$ cat src/rtl/rv32i_pkg.sv
// Shared types for the rv32i memory arbiter: FSM states, requester IDs and the
// latched bus request record.
package rv32i_pkg;

    localparam int RV_XLEN = 32;

    typedef enum logic [1:0] {
        ARB_IDLE  = 2'd0,
        ARB_ISSUE = 2'd1,
        ARB_RESP  = 2'd2,
        ARB_FLUSH = 2'd3
    } arb_state_e;

    // Values double as bit positions in the one-hot grant vector.
    typedef enum logic [1:0] {
        OWN_IF  = 2'd0,
        OWN_DM  = 2'd1,
        OWN_DBG = 2'd2
    } arb_owner_e;

    typedef struct packed {
        logic               we;
        logic [RV_XLEN-1:0] addr;
        logic [RV_XLEN-1:0] wdata;
        logic [3:0]         wstrb;
    } mem_req_t;

endpackage

$ cat src/rtl/rv32i_mem_arbiter_if.sv
// One memory-port bundle, used both for each requester and for the shared bus.
//
// Handshake: the master raises req with stable fields; the slave accepts on the
// clock edge where req && gnt (requester side: gnt is a one-cycle accept pulse;
// bus side: gnt is m_ready). A later one-cycle rvalid carries rdata/err.
interface rv32i_mem_arbiter_if #(
    parameter int XLEN = 32
);
    logic            req;
    logic            we;
    logic [XLEN-1:0] addr;
    logic [XLEN-1:0] wdata;
    logic [3:0]      wstrb;
    logic            gnt;
    logic            rvalid;
    logic [XLEN-1:0] rdata;
    logic            err;

    modport master (output req, we, addr, wdata, wstrb,
                    input  gnt, rvalid, rdata, err);
    modport slave  (input  req, we, addr, wdata, wstrb,
                    output gnt, rvalid, rdata, err);
endinterface

$ cat src/rtl/rv32i_arb_pick.sv
// Combinational arbitration: debug first, then data, then fetch. A starving
// fetch jumps ahead of data but never ahead of debug.
module rv32i_arb_pick (
    input  logic       if_req,
    input  logic       dm_req,
    input  logic       dbg_req,
    input  logic       starve_hit,
    output logic [2:0] grant
);
    always_comb begin
        grant = 3'b000;
        if (dbg_req) begin
            grant = 3'b100;
        end else if (if_req && starve_hit) begin
            grant = 3'b001;
        end else if (dm_req) begin
            grant = 3'b010;
        end else if (if_req) begin
            grant = 3'b001;
        end
    end
endmodule

$ cat src/rtl/rv32i_mem_arbiter.sv
// Shares the single memory bus between fetch, data and debug requesters with one
// outstanding transaction, fetch anti-starvation and a response timeout.
module rv32i_mem_arbiter
    import rv32i_pkg::*;
#(
    parameter  int XLEN         = 32,
    parameter  int TIMEOUT      = 256,
    parameter  int STARVE_LIMIT = 4,
    localparam int TW           = $clog2(TIMEOUT) + 1,
    localparam int SW           = $clog2(STARVE_LIMIT + 1)
) (
    input  logic                clk,
    input  logic                rst,
    rv32i_mem_arbiter_if.slave  ifetch,
    rv32i_mem_arbiter_if.slave  dmem,
    rv32i_mem_arbiter_if.slave  dbg,
    rv32i_mem_arbiter_if.master mbus,
    output logic                busy,
    output arb_state_e          state,
    output logic [SW-1:0]       starve_cnt
);

    arb_state_e      state_d;
    arb_owner_e      owner;
    arb_owner_e      owner_sel;
    mem_req_t        req_q;
    mem_req_t        req_sel;
    logic [2:0]      grant;
    logic [2:0]      gnt_vec;
    logic            starve_hit;
    logic            accept;
    logic            complete;
    logic            tmo_hit;
    logic            tmo_issue;
    logic            tmo_resp;
    logic [TW-1:0]   tmo_cnt;
    logic [2:0]      rvalid_q;
    logic            err_q;
    logic [XLEN-1:0] rdata_q [3];
    logic            unused_fetch;

    // Fetch is read-only; its write fields are never looked at.
    assign unused_fetch = &{1'b0, ifetch.we, ifetch.wdata, ifetch.wstrb};

    assign starve_hit = (starve_cnt == SW'(STARVE_LIMIT));

    rv32i_arb_pick u_pick (
        .if_req     (ifetch.req),
        .dm_req     (dmem.req),
        .dbg_req    (dbg.req),
        .starve_hit (starve_hit),
        .grant      (grant)
    );

    assign gnt_vec   = (state == ARB_IDLE && !rst) ? grant : 3'b000;
    assign accept    = |gnt_vec;
    assign tmo_hit   = (tmo_cnt >= TW'(TIMEOUT - 1));
    assign complete  = (state == ARB_RESP) && mbus.rvalid;
    assign tmo_issue = (state == ARB_ISSUE) && !mbus.gnt && tmo_hit;
    assign tmo_resp  = (state == ARB_RESP) && !mbus.rvalid && tmo_hit;

    always_comb begin
        owner_sel = OWN_IF;
        req_sel   = '0;
        if (grant[2]) begin
            owner_sel     = OWN_DBG;
            req_sel.we    = dbg.we;
            req_sel.addr  = dbg.addr;
            req_sel.wdata = dbg.wdata;
            req_sel.wstrb = dbg.wstrb;
        end else if (grant[1]) begin
            owner_sel     = OWN_DM;
            req_sel.we    = dmem.we;
            req_sel.addr  = dmem.addr;
            req_sel.wdata = dmem.wdata;
            req_sel.wstrb = dmem.wstrb;
        end else begin
            req_sel.addr  = ifetch.addr;
        end
    end

    always_comb begin
        state_d = state;
        case (state)
            ARB_IDLE:  if (accept) state_d = ARB_ISSUE;
            ARB_ISSUE: begin
                if (mbus.gnt)     state_d = ARB_RESP;
                else if (tmo_hit) state_d = ARB_IDLE;
            end
            ARB_RESP: begin
                if (mbus.rvalid)  state_d = ARB_IDLE;
                else if (tmo_hit) state_d = ARB_FLUSH;
            end
            ARB_FLUSH: if (mbus.rvalid || tmo_hit) state_d = ARB_IDLE;
            default:   state_d = ARB_IDLE;
        endcase
    end

    always_ff @(posedge clk) begin
        if (rst) state <= ARB_IDLE;
        else     state <= state_d;
    end

    always_ff @(posedge clk) begin
        if (rst) begin
            owner      <= OWN_IF;
            req_q      <= '0;
            tmo_cnt    <= '0;
            starve_cnt <= '0;
            rvalid_q   <= '0;
            err_q      <= 1'b0;
            for (int i = 0; i < 3; i++) rdata_q[i] <= '0;
        end else begin
            rvalid_q <= '0;
            err_q    <= 1'b0;

            if (accept) begin
                req_q   <= req_sel;
                owner   <= owner_sel;
                tmo_cnt <= '0;
                if (gnt_vec[0])
                    starve_cnt <= '0;
                else if (ifetch.req && !starve_hit)
                    starve_cnt <= starve_cnt + SW'(1);
            end else if (tmo_resp) begin
                // FLUSH reuses the counter to bound its own wait.
                tmo_cnt <= '0;
            end else if (state != ARB_IDLE) begin
                tmo_cnt <= tmo_cnt + TW'(1);
            end

            if (complete) begin
                rvalid_q[owner] <= 1'b1;
                err_q           <= mbus.err;
                rdata_q[owner]  <= mbus.rdata;
            end else if (tmo_issue || tmo_resp) begin
                rvalid_q[owner] <= 1'b1;
                err_q           <= 1'b1;
                rdata_q[owner]  <= '0;
            end
        end
    end

    assign ifetch.gnt    = gnt_vec[0];
    assign dmem.gnt      = gnt_vec[1];
    assign dbg.gnt       = gnt_vec[2];
    assign ifetch.rvalid = rvalid_q[0];
    assign dmem.rvalid   = rvalid_q[1];
    assign dbg.rvalid    = rvalid_q[2];
    assign ifetch.err    = rvalid_q[0] & err_q;
    assign dmem.err      = rvalid_q[1] & err_q;
    assign dbg.err       = rvalid_q[2] & err_q;
    assign ifetch.rdata  = rdata_q[0];
    assign dmem.rdata    = rdata_q[1];
    assign dbg.rdata     = rdata_q[2];

    assign mbus.req   = (state == ARB_ISSUE);
    assign mbus.we    = req_q.we;
    assign mbus.addr  = req_q.addr;
    assign mbus.wdata = req_q.wdata;
    assign mbus.wstrb = req_q.wstrb;
    assign busy       = (state != ARB_IDLE);

endmodule

$ cat src/flat_wrapper.sv
// flat-port wrapper written by rule: the top's interface ports become plain ports
module rv32i_mem_arbiter_flat import rv32i_pkg::*;
#(
    parameter  int XLEN         = 32,
    parameter  int TIMEOUT      = 256,
    parameter  int STARVE_LIMIT = 4,
    localparam int TW           = $clog2(TIMEOUT) + 1,
    localparam int SW           = $clog2(STARVE_LIMIT + 1)
)
  (clk, rst, busy, state, starve_cnt, ifetch_req, ifetch_we, ifetch_addr, ifetch_wdata, ifetch_wstrb, ifetch_gnt, ifetch_rvalid, ifetch_rdata, ifetch_err, dmem_req, dmem_we, dmem_addr, dmem_wdata, dmem_wstrb, dmem_gnt, dmem_rvalid, dmem_rdata, dmem_err, dbg_req, dbg_we, dbg_addr, dbg_wdata, dbg_wstrb, dbg_gnt, dbg_rvalid, dbg_rdata, dbg_err, mbus_req, mbus_we, mbus_addr, mbus_wdata, mbus_wstrb, mbus_gnt, mbus_rvalid, mbus_rdata, mbus_err);
  rv32i_mem_arbiter_if #(.XLEN(XLEN)) ifetch_i ();
  rv32i_mem_arbiter_if #(.XLEN(XLEN)) dmem_i ();
  rv32i_mem_arbiter_if #(.XLEN(XLEN)) dbg_i ();
  rv32i_mem_arbiter_if #(.XLEN(XLEN)) mbus_i ();
  input  logic clk;
  input  logic rst;
  output logic busy;
  output arb_state_e state;
  output logic [SW-1:0] starve_cnt;
  input wire logic [$bits(ifetch_i.req)-1:0] ifetch_req;
  input wire logic [$bits(ifetch_i.we)-1:0] ifetch_we;
  input wire logic [$bits(ifetch_i.addr)-1:0] ifetch_addr;
  input wire logic [$bits(ifetch_i.wdata)-1:0] ifetch_wdata;
  input wire logic [$bits(ifetch_i.wstrb)-1:0] ifetch_wstrb;
  output wire logic [$bits(ifetch_i.gnt)-1:0] ifetch_gnt;
  output wire logic [$bits(ifetch_i.rvalid)-1:0] ifetch_rvalid;
  output wire logic [$bits(ifetch_i.rdata)-1:0] ifetch_rdata;
  output wire logic [$bits(ifetch_i.err)-1:0] ifetch_err;
  input wire logic [$bits(dmem_i.req)-1:0] dmem_req;
  input wire logic [$bits(dmem_i.we)-1:0] dmem_we;
  input wire logic [$bits(dmem_i.addr)-1:0] dmem_addr;
  input wire logic [$bits(dmem_i.wdata)-1:0] dmem_wdata;
  input wire logic [$bits(dmem_i.wstrb)-1:0] dmem_wstrb;
  output wire logic [$bits(dmem_i.gnt)-1:0] dmem_gnt;
  output wire logic [$bits(dmem_i.rvalid)-1:0] dmem_rvalid;
  output wire logic [$bits(dmem_i.rdata)-1:0] dmem_rdata;
  output wire logic [$bits(dmem_i.err)-1:0] dmem_err;
  input wire logic [$bits(dbg_i.req)-1:0] dbg_req;
  input wire logic [$bits(dbg_i.we)-1:0] dbg_we;
  input wire logic [$bits(dbg_i.addr)-1:0] dbg_addr;
  input wire logic [$bits(dbg_i.wdata)-1:0] dbg_wdata;
  input wire logic [$bits(dbg_i.wstrb)-1:0] dbg_wstrb;
  output wire logic [$bits(dbg_i.gnt)-1:0] dbg_gnt;
  output wire logic [$bits(dbg_i.rvalid)-1:0] dbg_rvalid;
  output wire logic [$bits(dbg_i.rdata)-1:0] dbg_rdata;
  output wire logic [$bits(dbg_i.err)-1:0] dbg_err;
  output wire logic [$bits(mbus_i.req)-1:0] mbus_req;
  output wire logic [$bits(mbus_i.we)-1:0] mbus_we;
  output wire logic [$bits(mbus_i.addr)-1:0] mbus_addr;
  output wire logic [$bits(mbus_i.wdata)-1:0] mbus_wdata;
  output wire logic [$bits(mbus_i.wstrb)-1:0] mbus_wstrb;
  input wire logic [$bits(mbus_i.gnt)-1:0] mbus_gnt;
  input wire logic [$bits(mbus_i.rvalid)-1:0] mbus_rvalid;
  input wire logic [$bits(mbus_i.rdata)-1:0] mbus_rdata;
  input wire logic [$bits(mbus_i.err)-1:0] mbus_err;
  assign ifetch_i.req = ifetch_req;
  assign ifetch_i.we = ifetch_we;
  assign ifetch_i.addr = ifetch_addr;
  assign ifetch_i.wdata = ifetch_wdata;
  assign ifetch_i.wstrb = ifetch_wstrb;
  assign ifetch_gnt = ifetch_i.gnt;
  assign ifetch_rvalid = ifetch_i.rvalid;
  assign ifetch_rdata = ifetch_i.rdata;
  assign ifetch_err = ifetch_i.err;
  assign dmem_i.req = dmem_req;
  assign dmem_i.we = dmem_we;
  assign dmem_i.addr = dmem_addr;
  assign dmem_i.wdata = dmem_wdata;
  assign dmem_i.wstrb = dmem_wstrb;
  assign dmem_gnt = dmem_i.gnt;
  assign dmem_rvalid = dmem_i.rvalid;
  assign dmem_rdata = dmem_i.rdata;
  assign dmem_err = dmem_i.err;
  assign dbg_i.req = dbg_req;
  assign dbg_i.we = dbg_we;
  assign dbg_i.addr = dbg_addr;
  assign dbg_i.wdata = dbg_wdata;
  assign dbg_i.wstrb = dbg_wstrb;
  assign dbg_gnt = dbg_i.gnt;
  assign dbg_rvalid = dbg_i.rvalid;
  assign dbg_rdata = dbg_i.rdata;
  assign dbg_err = dbg_i.err;
  assign mbus_req = mbus_i.req;
  assign mbus_we = mbus_i.we;
  assign mbus_addr = mbus_i.addr;
  assign mbus_wdata = mbus_i.wdata;
  assign mbus_wstrb = mbus_i.wstrb;
  assign mbus_i.gnt = mbus_gnt;
  assign mbus_i.rvalid = mbus_rvalid;
  assign mbus_i.rdata = mbus_rdata;
  assign mbus_i.err = mbus_err;
  rv32i_mem_arbiter #(.XLEN(XLEN), .TIMEOUT(TIMEOUT), .STARVE_LIMIT(STARVE_LIMIT)) u_core (.clk(clk), .rst(rst), .ifetch(ifetch_i), .dmem(dmem_i), .dbg(dbg_i), .mbus(mbus_i), .busy(busy), .state(state), .starve_cnt(starve_cnt));
endmodule
$ cat config.mk
export PLATFORM = asap7
export DESIGN_NAME = rv32i_mem_arbiter_flat
export DESIGN_NICKNAME = d
export VERILOG_FILES = /design/src/rtl/rv32i_pkg.sv /design/src/rtl/rv32i_mem_arbiter_if.sv /design/src/rtl/rv32i_arb_pick.sv /design/src/rtl/rv32i_mem_arbiter.sv /design/src/flat_wrapper.sv
export SDC_FILE = /design/constraint.sdc
export NUM_CORES = 1
export LEC_CHECK = 0
export ABC_AREA = 1
export BUFFER_PORTS_ARGS = -buffer_cell BUFx2_ASAP7_75t_R
export CAP_MARGIN = 20
export CORE_MARGIN = 1
export CORE_UTILIZATION = 40
export CORNER = TC
export CTS_BUF_LIST = BUFx8_ASAP7_75t_R
export CTS_CLUSTER_DIAMETER = 8
export CTS_CLUSTER_SIZE = 10
export DETAILED_ROUTE_END_ITERATION = 10
export GPL_TIMING_DRIVEN = 1
export MAX_ROUTING_LAYER = M5
export PLACE_DENSITY = 0.7
export SLEW_MARGIN = 20
export SYNTH_ARGS = -nofsm -noshare
export SYNTH_HDL_FRONTEND = slang
export SYNTH_SLANG_ARGS = --single-unit
$ cat constraint.sdc
# times in ps, capacitances in fF
create_clock -name clk -period 280 [get_ports clk]
set_input_delay 28 -clock clk [delete_from_list [all_inputs] [get_ports clk]]
set_output_delay 28 -clock clk [all_outputs]
set_load 2 [all_outputs]
==> impl_metrics.toml, run 1 <==
[outcome]
status = "complete, but fails checks"
violations = "setup timing"

[logic_synthesis]
syn_area_sq_um = 150
synth.top_cell.area_share_pct = 35.9
ys_warn_count = 1
syn_inst = 1320
ys_async_sr_fraction_pct = 0
yosysSeqAreaShare_pct = 35.9
yosys-top-cells-area = "DFFHQNx1 36%, NAND2x1 22%, AOI21x1 12%, INVx1 7.4%, OAI21x1 5.6%"
synth_ff_type = "DFFHQNx1"
avgSynthCellArea_sq_um = 0.114
synth_cell_type_count = 24
synth_top_area_cell = "DFFHQNx1"
synthesis.nets = 1567
ys_ff_latch = 185

[clock_tree]
cts_made_buffers = 17
cts_sinks = 185
worstSkewPairLatency_ps = 65
clockRootBuffer = "BUFx8"
cts_tree = "done"
clk_path_buf_depth = 2
clkTransAtPathRegs_ps = 21
ctsHtreeMaxLevel = 4

[detailed_routing]
drtPass1Iterations = 3
vias_per_cell = 6.03
antenna_left = 0
vias = 12264
routed_wl_microns = 3910
drtIter0Drc = 118
drcViolationCount = 0
avgRoutedWirePerCell_microns = 1.92

[global_route]
grtUsageTotal_pct = 13.5
grt_pass1_wl_microns = 6050
grt_pass1_vias = 12033
gr-total-overflow = 0
grt_max_degree = 74

[placement]
gp_congestion = 0.625
post_dp_cell_area_sq_um = 183
hpwl_microns = 2850
place_ws_ps = -6.10
numPortBuffers = 390

[timing]
setup_viol_count_final = 172
hold_slack_ps = 2.65
setup_tns_ps = -3368
maxSlewHeadroom_pct = 30.6
worst_slew_pin_slew_ps = 222
fmax_ghz = 3.10
fin_crit_ps = 323
timing.final.hold_violations = 0
setup_ws_ps = -43.0
finalCritPeriodShare_pct = 115
rsz0062_at_grt = "true"
report.final.slew_viol_count = 0
clock_skew_ps = 4.51

[layout]
nFillCells = 1855
most-common-layout-cells = "522 x BUFx2, 349 x NAND2x1, 253 x INVx1, 185 x DFFHQNx1, 149 x AOI21x1"
postLayoutCoreUtil_pct = 55.3
layout_commonest_cell = "BUFx2"
nets = 2125
num_antenna_cells = 0
synthToLayoutAreaGrowth_pct = 36.2
layout-drive-gt1-share_pct = 40.7
fin_area_sq_um = 205

[critical_path]
endpoint_kind = "register"
crit_type = "reg2reg"
critPathMaxFanout = 51
cp.required_ps = 332
critPathLaunchType = "register"
cp.arrival_ps = 375

[hold_path]
min_path_type = "in2reg"

[pwr]
power_density_mw_per_mm2 = 8800
ir_drop_uv = 3490
leakage_nw = 194

[floorplan]
chipHeight_microns = 21.4
core.rowCount = 71
die_area_sq_um = 458
ios = 428
die_w_microns = 21.4
initial_utilization_pct = 40.6
core-area_sq_um = 371

[run]
cap_violations = 0
## Yosys cell counts, types with 2 or more instances
| library cell | count |
|---|---|
| BUFx6f | 10 |
| AOI21x1 | 149 |
| BUFx3 | 12 |
| NOR3x2 | 3 |
| INVx1 | 255 |
| NAND3x1 | 5 |
| AND3x1 | 41 |
| AND2x2 | 80 |
| BUFx2 | 56 |
| NOR2x1 | 24 |
| DFFHQNx1 | 185 |
| OA21x2 | 3 |
| OAI21x1 | 72 |
| XOR2x2 | 2 |
| AOI211x1 | 2 |
| AO21x1 | 38 |
| NOR2x2 | 2 |
| NOR3x1 | 5 |
| NAND2x1 | 371 |
## registers in the layout, indices dropped and copies added (netlist names)
signal	count
u_core.rdata_q	96
u_core.mbus.addr	32
u_core.mbus.wdata	32
u_core.tmo_cnt	9
u_core.mbus.wstrb	4
u_core.rvalid_q	3
u_core.starve_cnt	3
u_core.owner	2
u_core.state	2
u_core.err_q	1
u_core.mbus.we	1
## through the flow
| step | total power, mW | std cells |
|---|---|---|
| after detailed placement | 1.20 | 1830 |
| final | 1.80 | 2033 |
| after global routing | 1.85 | 2033 |
| after floorplan | 1.09 | 1320 |
| after CTS | 1.79 | 2015 |
| after global placement | 1.20 | 1830 |
## cells by family after synthesis
logic type	synth area share, %
and+or+nand+nor	32.0
xor gates and xnor gates	0.320
buffers and inverters	11.9
AOI/OAI and AO/OA	19.9
DFF	35.9
## final timing paths
| check | startpoint | endpoint | slack [ps] | cells past startpoint |
|---|---|---|---|---|
| worst min register to register | u_core.tmo_cnt[7] | u_core.tmo_cnt[7] | 61 | 1 |
| worst min-delay path | mbus_rdata[30] | u_core.rdata_q[0][30] | 3 | 5 |
| worst max-delay path | u_core.state[1] | u_core.mbus.addr[12] | -43 | 9 |
| worst max register to register | u_core.state[1] | u_core.mbus.addr[12] | -43 | 9 |
## report_power, final
part	switching, mW	total (mW)	internal, mW
Combinational	0.218	0.410	0.192
Sequential	0.0109	0.825	0.814
Clock	0.288	0.569	0.281
Total	0.517	1.80	1.29
## metal layers
metal	vias up	share of wire [%]	wire length, microns	global-route usage (%)
M5	0	3.6	142	2.67
M3	800	46	1800	20.1
M2	6211	37	1440	22.5
M7	-	0	0	-
M1	5070	-	-	-
M4	183	13	524	5.43
M6	0	0	0	-
## worst max-delay path: stages (launching register included)
cell and delay, ps:
DFFHQNx1 59, BUFx6f 22, BUFx6f 16, BUFx3 18
NAND3x1 16, AO31x2 30, BUFx6f 19, BUFx24 27
AO21x1 46, AOI21x1 14
## cell type report
cell class / instances / area [sq um] / area share (%)
Multi-Input combinational cell: 800 / 79.9 / 39.0
Sequential cell: 185 / 53.9 / 26.3
Timing Repair Buffer: 617 / 50.5 / 24.6
Inverter: 257 / 11.6 / 5.68
Tap cell: 142 / 4.14 / 2.02
Clock buffer: 22 / 3.85 / 1.88
Clock inverter: 10 / 0.816 / 0.399
## repair_timing
action                                 4_1_cts  5_1_grt
pin swaps                                    7       46
setup buffers                               13       14
setup endpoints to repair                  118      173
hold buffers                               134        3
resized for setup                           36       37
gates cloned                                 6        2
endpoints found under the hold margin       73        3
No activity file was read; power rests on OpenSTA's default activity.
==> inputs of run 2 (changes only) <==
Clock period 280 ps to 295 ps, I/O delays scaled along.
==> impl_metrics.toml, run 2 (synthesized netlist as in run 1, its figures left out) <==
[outcome]
status = "complete, no violations"

[timing]
hold_slack_ps = 2.92
timing.final.hold_violations = 0
setup_viol_count_final = 0
fmax_ghz = 3.44
worst_slew_pin_slew_ps = 239
fin_crit_ps = 291
clock_skew_ps = 5.26
finalCritPeriodShare_pct = 98.6
setup_tns_ps = 0
maxSlewHeadroom_pct = 25.3
rsz0062_at_grt = "true"
report.final.slew_viol_count = 0

[critical_path]
crit_family = "simple AND/OR/NAND/NOR gates"
cp.arrival_ps = 262
critPathMaxFanout = 3
endpoint_kind = "primary output"
r2r_slack_ps = 7
cp_slowest_stage_delay_ps = 59
worst-r2r-cell-count = 9
worstReg2RegEnd = "u_core.mbus.wdata[3]"
crit_type = "reg2out"
critPathBufInv = 2
cp.required_ps = 266
critPathLaunchType = "register"
cp_slowest_cell = "DFFHQNx1"
cp_cell_sequence = "BUFx6f -> NAND2x2 -> NOR2x1 -> NAND2x1 -> NOR2x1 -> AND2x2 -> BUFx6f"
regToRegStartpoint = "u_core.starve_cnt[1]"

[layout]
regMostFlops = "u_core.rdata_q"
multi_input_area_sq_um = 78.8
register_area_sq_um = 53.9
synthToLayoutAreaGrowth_pct = 31.3
num_antenna_cells = 0
nFillCells = 1929
most-common-layout-cells = "490 x BUFx2, 370 x NAND2x1, 255 x INVx1, 185 x DFFHQNx1, 149 x AOI21x1"
layout-drive-gt1-share_pct = 37.8
fin_cells = 1980
nets = 2072
largest_reg_flops = 96
layout_commonest_cell = "BUFx2"

[detailed_routing]
drtIter0Drc = 129
vias = 12024
drtPass1Iterations = 4
vias_per_cell = 6.07
avgRoutedWirePerCell_microns = 1.90
routed_wl_microns = 3750
antenna_left = 0
drcViolationCount = 0

[clock_tree]
ctsHtreeMaxLevel = 4
cts_made_buffers = 17
cts_tree = "done"
clkTransAtPathRegs_ps = 22
clk_path_buf_depth = 2
clockRootBuffer = "BUFx8"
cts_sinks = 185
worstSkewPairLatency_ps = 66

[pwr]
p_total_mw = 1.65
internal-power_mw = 1.17
leakage_nw = 182
combPwrFrac_pct = 21.9
seq_power_share_pct = 47.3
switching_power_mw = 0.481
ir_drop_uv = 3080
switching_share_pct = 29.1
power.share.clock_pct = 30.8
power_density_mw_per_mm2 = 8380

[global_route]
gr-total-overflow = 0
grtUsageTotal_pct = 13.0
grtUsagem4_pct = 6.30
grt_busiest_layer = "M2"
grt_pass1_wl_microns = 5860
grt_max_degree = 74
grtUsagem2_pct = 21.4
use_m3_pct = 19.0
grt_pass1_vias = 11830

[floorplan]
die_w_microns = 21.4
core.rowCount = 71
chipHeight_microns = 21.4
initial_utilization_pct = 40.6
core-area_sq_um = 371
die_area_sq_um = 458
ios = 428

[placement]
dp_cells = 1832
gp_congestion = 0.617
numPortBuffers = 390
hpwl_microns = 2900

[hold_path]
holdPathStages = 5
hold_path_startpoint = "mbus_rdata[23]"
min_to = "u_core.rdata_q[0][23]"
min_path_type = "in2reg"

[run]
cap_violations = 0
## run 2: how the worst max path moves through the flow
stage / start / slack (ps) / end / depth (start not counted)
CTS: u_core.state[1] / 1 / u_core.mbus.wdata[5] / 9
detailed placement: u_core.state[1] / 6 / u_core.rdata_q[0][16] / 10
finish: u_core.state[1] / 4 / ifetch_gnt / 7
floorplan: u_core.starve_cnt[0] / 15 / u_core.mbus.addr[0] / 9
global placement: u_core.state[1] / 8 / u_core.rdata_q[0][16] / 10
global route: u_core.state[1] / -10 / ifetch_gnt / 7
## run 2: layout make-up
type / instances / area share (%)
Clock inverter: 13 / 0.591
Clock buffer: 19 / 1.68
Multi-Input combinational cell: 800 / 39.9
Inverter: 257 / 5.79
Tap cell: 142 / 2.10
Sequential cell: 185 / 27.3
Timing Repair Buffer: 564 / 22.6
## run 2: power by group through the flow
stage	clock network (mW)	registers, mW	logic (mW)
global route	0.538	0.783	0.380
CTS	0.517	0.784	0.359
detailed placement	0	0.812	0.330
finish	0.509	0.783	0.363
global placement	0	0.812	0.328
floorplan	0	0.810	0.220
## run 2: metal layers
layer / routed length, microns / up-vias
M1: - / 4963
M2: 1410 / 6123
M3: 1700 / 763
M4: 516 / 175
M5: 130 / 0
M6: 0 / 0
M7: 0 / -
## run 2: what timing repair did
action	CTS	global route
pin swaps	3	2
endpoints found under the hold margin	63	5
hold buffers	99	5
setup buffers	10	2
endpoints found under the setup margin	2	85
gates resized for setup	4	10
## run 2: stage by stage
step                area (sq um)  setup slack [ps]  utilization (%)
global route                 197             -10.2             53.3
CTS                          196              1.26             53.0
finish                       197              3.99             53.3
global placement             184              8.23             49.5
detailed placement           184              5.71             49.5
floorplan                    150              15.3                -
## run 2: worst register-to-register path: stages (launching register included)
cell	delay (ps)
DFFHQNx1	58
NAND2x1	22
NOR2x1	18
AOI21x1	20
BUFx3	30
BUFx3	44
AND3x1	36
OAI21x1	11
BUFx2	21
AOI21x1	11
==> inputs of run 3 (changes only) <==
Settings changed: ABC_AREA 1 to unset, PLACE_DENSITY 0.7 to 0.72.
==> impl_metrics.toml, run 3 <==
[clock_tree]
worstSkewPairLatency_ps = 65
clockRootBuffer = "BUFx8"
cts_made_buffers = 17
clkTransAtPathRegs_ps = 23
cts_sinks = 185
cts_tree = "done"
clk_path_buf_depth = 2
ctsHtreeMaxLevel = 4

[layout]
layout_commonest_cell = "BUFx2"
postLayoutCoreUtil_pct = 55.9
nFillCells = 1454
most-common-layout-cells = "486 x BUFx2, 185 x DFFHQNx1, 176 x INVx1, 96 x OAI22x1, 73 x OA21x2"
regMostFlops = "u_core.rdata_q"
synthToLayoutAreaGrowth_pct = 36.7
layout-drive-gt1-share_pct = 51.2
num_antenna_cells = 0
nets = 1618
largest_reg_flops = 96

[floorplan]
chipHeight_microns = 19.3
ios = 428
die_w_microns = 19.3
die_area_sq_um = 374
initial_utilization_pct = 40.9
core.rowCount = 63
core-area_sq_um = 294

[placement]
numPortBuffers = 390
hpwl_microns = 2370
place_ws_ps = 22.1
gp_congestion = 0.646

[detailed_routing]
avgRoutedWirePerCell_microns = 2.23
drtPass1Iterations = 4
vias = 10422
m4_wirelength_microns = 536
antenna_left = 0
vias_per_cell = 6.90
wl_m3_microns = 1430
drtIter0Drc = 235
m2_length_microns = 1220
drcViolationCount = 0
routed_wl_microns = 3370

[timing]
finalCritPeriodShare_pct = 96.7
report.final.slew_viol_count = 0
maxSlewHeadroom_pct = 47.7
worst_slew_pin_slew_ps = 167
fin_crit_ps = 285
clock_skew_ps = 4.58
setup_ws_ps = 9.71
timing.final.hold_violations = 0
fmax_ghz = 3.51
setup_viol_count_final = 0

[logic_synthesis]
ys_async_sr_fraction_pct = 0
synth.top_cell.area_share_pct = 44.9
synth_ff_type = "DFFHQNx1"
ys_warn_count = 1
synth_cell_type_count = 34
ys_top_cells_by_count = "185 x DFFHQNx1, 177 x INVx1, 96 x OAI22x1"
synthesis.nets = 1152
ys_ff_latch = 185
syn_inst = 905
synth_top_area_cell = "DFFHQNx1"
syn_area_sq_um = 120
yosysSeqAreaShare_pct = 44.9
yosys-top-cells-area = "DFFHQNx1 45%, OAI22x1 12%, AO32x1 6.7%, INVx1 6.4%, OA21x2 6.2%"
avgSynthCellArea_sq_um = 0.133
yosysMostFrequentCell = "DFFHQNx1"

[global_route]
grt_pass1_vias = 9556
grtUsageTotal_pct = 13.8
grt_pass1_wl_microns = 5010
gr-total-overflow = 0
grt_max_degree = 110

[critical_path]
cp.required_ps = 266
critPathLaunchType = "register"
r2r_slack_ps = 10
critPathMaxFanout = 3
cp.arrival_ps = 256
crit_type = "reg2out"
endpoint_kind = "primary output"

[pwr]
leakage_nw = 151
power_density_mw_per_mm2 = 10200
ir_drop_uv = 4210

[hold_path]
min_path_type = "in2reg"

[run]
cap_violations = 0

[outcome]
status = "complete, no violations"
[run 3: power by group]
group	total, mW	internal [mW]	switching [mW]
Combinational	0.317	0.161	0.156
Clock	0.569	0.246	0.323
Sequential	0.791	0.781	0.0101
[run 3: stage by stage]
stage | power [mW] | TNS [ps] | area [sq um] | hold WS (ps) | cells
after floorplan | 1.01 | 0 | 120 | 45.5 | 905
after global placement | 1.11 | 0 | 149 | 52.2 | 1369
after detailed placement | 1.11 | 0 | 149 | 52.5 | 1369
after CTS | 1.68 | 0 | 162 | 0.0266 | 1483
after global routing | 1.72 | -0.456 | 164 | 0.219 | 1510
final | 1.68 | 0 | 164 | 3.99 | 1510
[run 3: cell type report]
cell class	instances	area, sq um	area share (%)
Sequential cell	185	53.9	32.8
Multi-Input combinational cell	456	51.7	31.5
Timing Repair Buffer	529	40.5	24.6
Inverter	182	8.09	4.93
Tap cell	126	3.67	2.24
Clock inverter	14	3.19	1.94
Clock buffer	18	3.15	1.92
[run 3: cell families (layout without fill, tap and decap cells)]
| kind of cell | Yosys count | in the layout | share of synthesized area [%] |
|---|---|---|---|
| compound gates | 286 | 286 | 30.0 |
| buf+inv | 264 | 743 | 12.2 |
| flops | 185 | 185 | 44.9 |
| simple gates | 165 | 165 | 12.3 |
| xor+xnor | 5 | 5 | 0.667 |
[run 3: timing repair]
item                                    4_1_cts  5_1_grt
setup buffers                                 9        1
pin swaps                                     1        3
gates cloned                                  2        1
gates resized for setup                       7        5
hold buffers                                 71       26
endpoints found under the setup margin        2        6
endpoints found under the hold margin       135       26
[run 3: critical path: stages (launching register included)]
cell and delay [ps]:
DFFHQNx1 60, AND2x4 26, BUFx6f 18, INVx4 7, OR4x1 37, AOI21x1 18, BUFx3 23
[run 3: per-layer routing]
metal,GRT usage [%],up-vias,part of all wire [%]
M4,6.35,174,16
M2,23.5,5333,36
M3,18.8,860,43
M7,-,-,0
M1,-,4055,-
M6,-,0,0
M5,3.67,0,5.3
[run 3: worst paths after layout]
path,from,endpoint,cells past startpoint
min reg2reg,u_core.rdata_q[1][31],u_core.rdata_q[1][31],1
max,u_core.state[1],ifetch_gnt,6
max reg2reg,u_core.state[1],u_core.rdata_q[0][13],7
min,ifetch_addr[18],u_core.mbus.addr[18],3
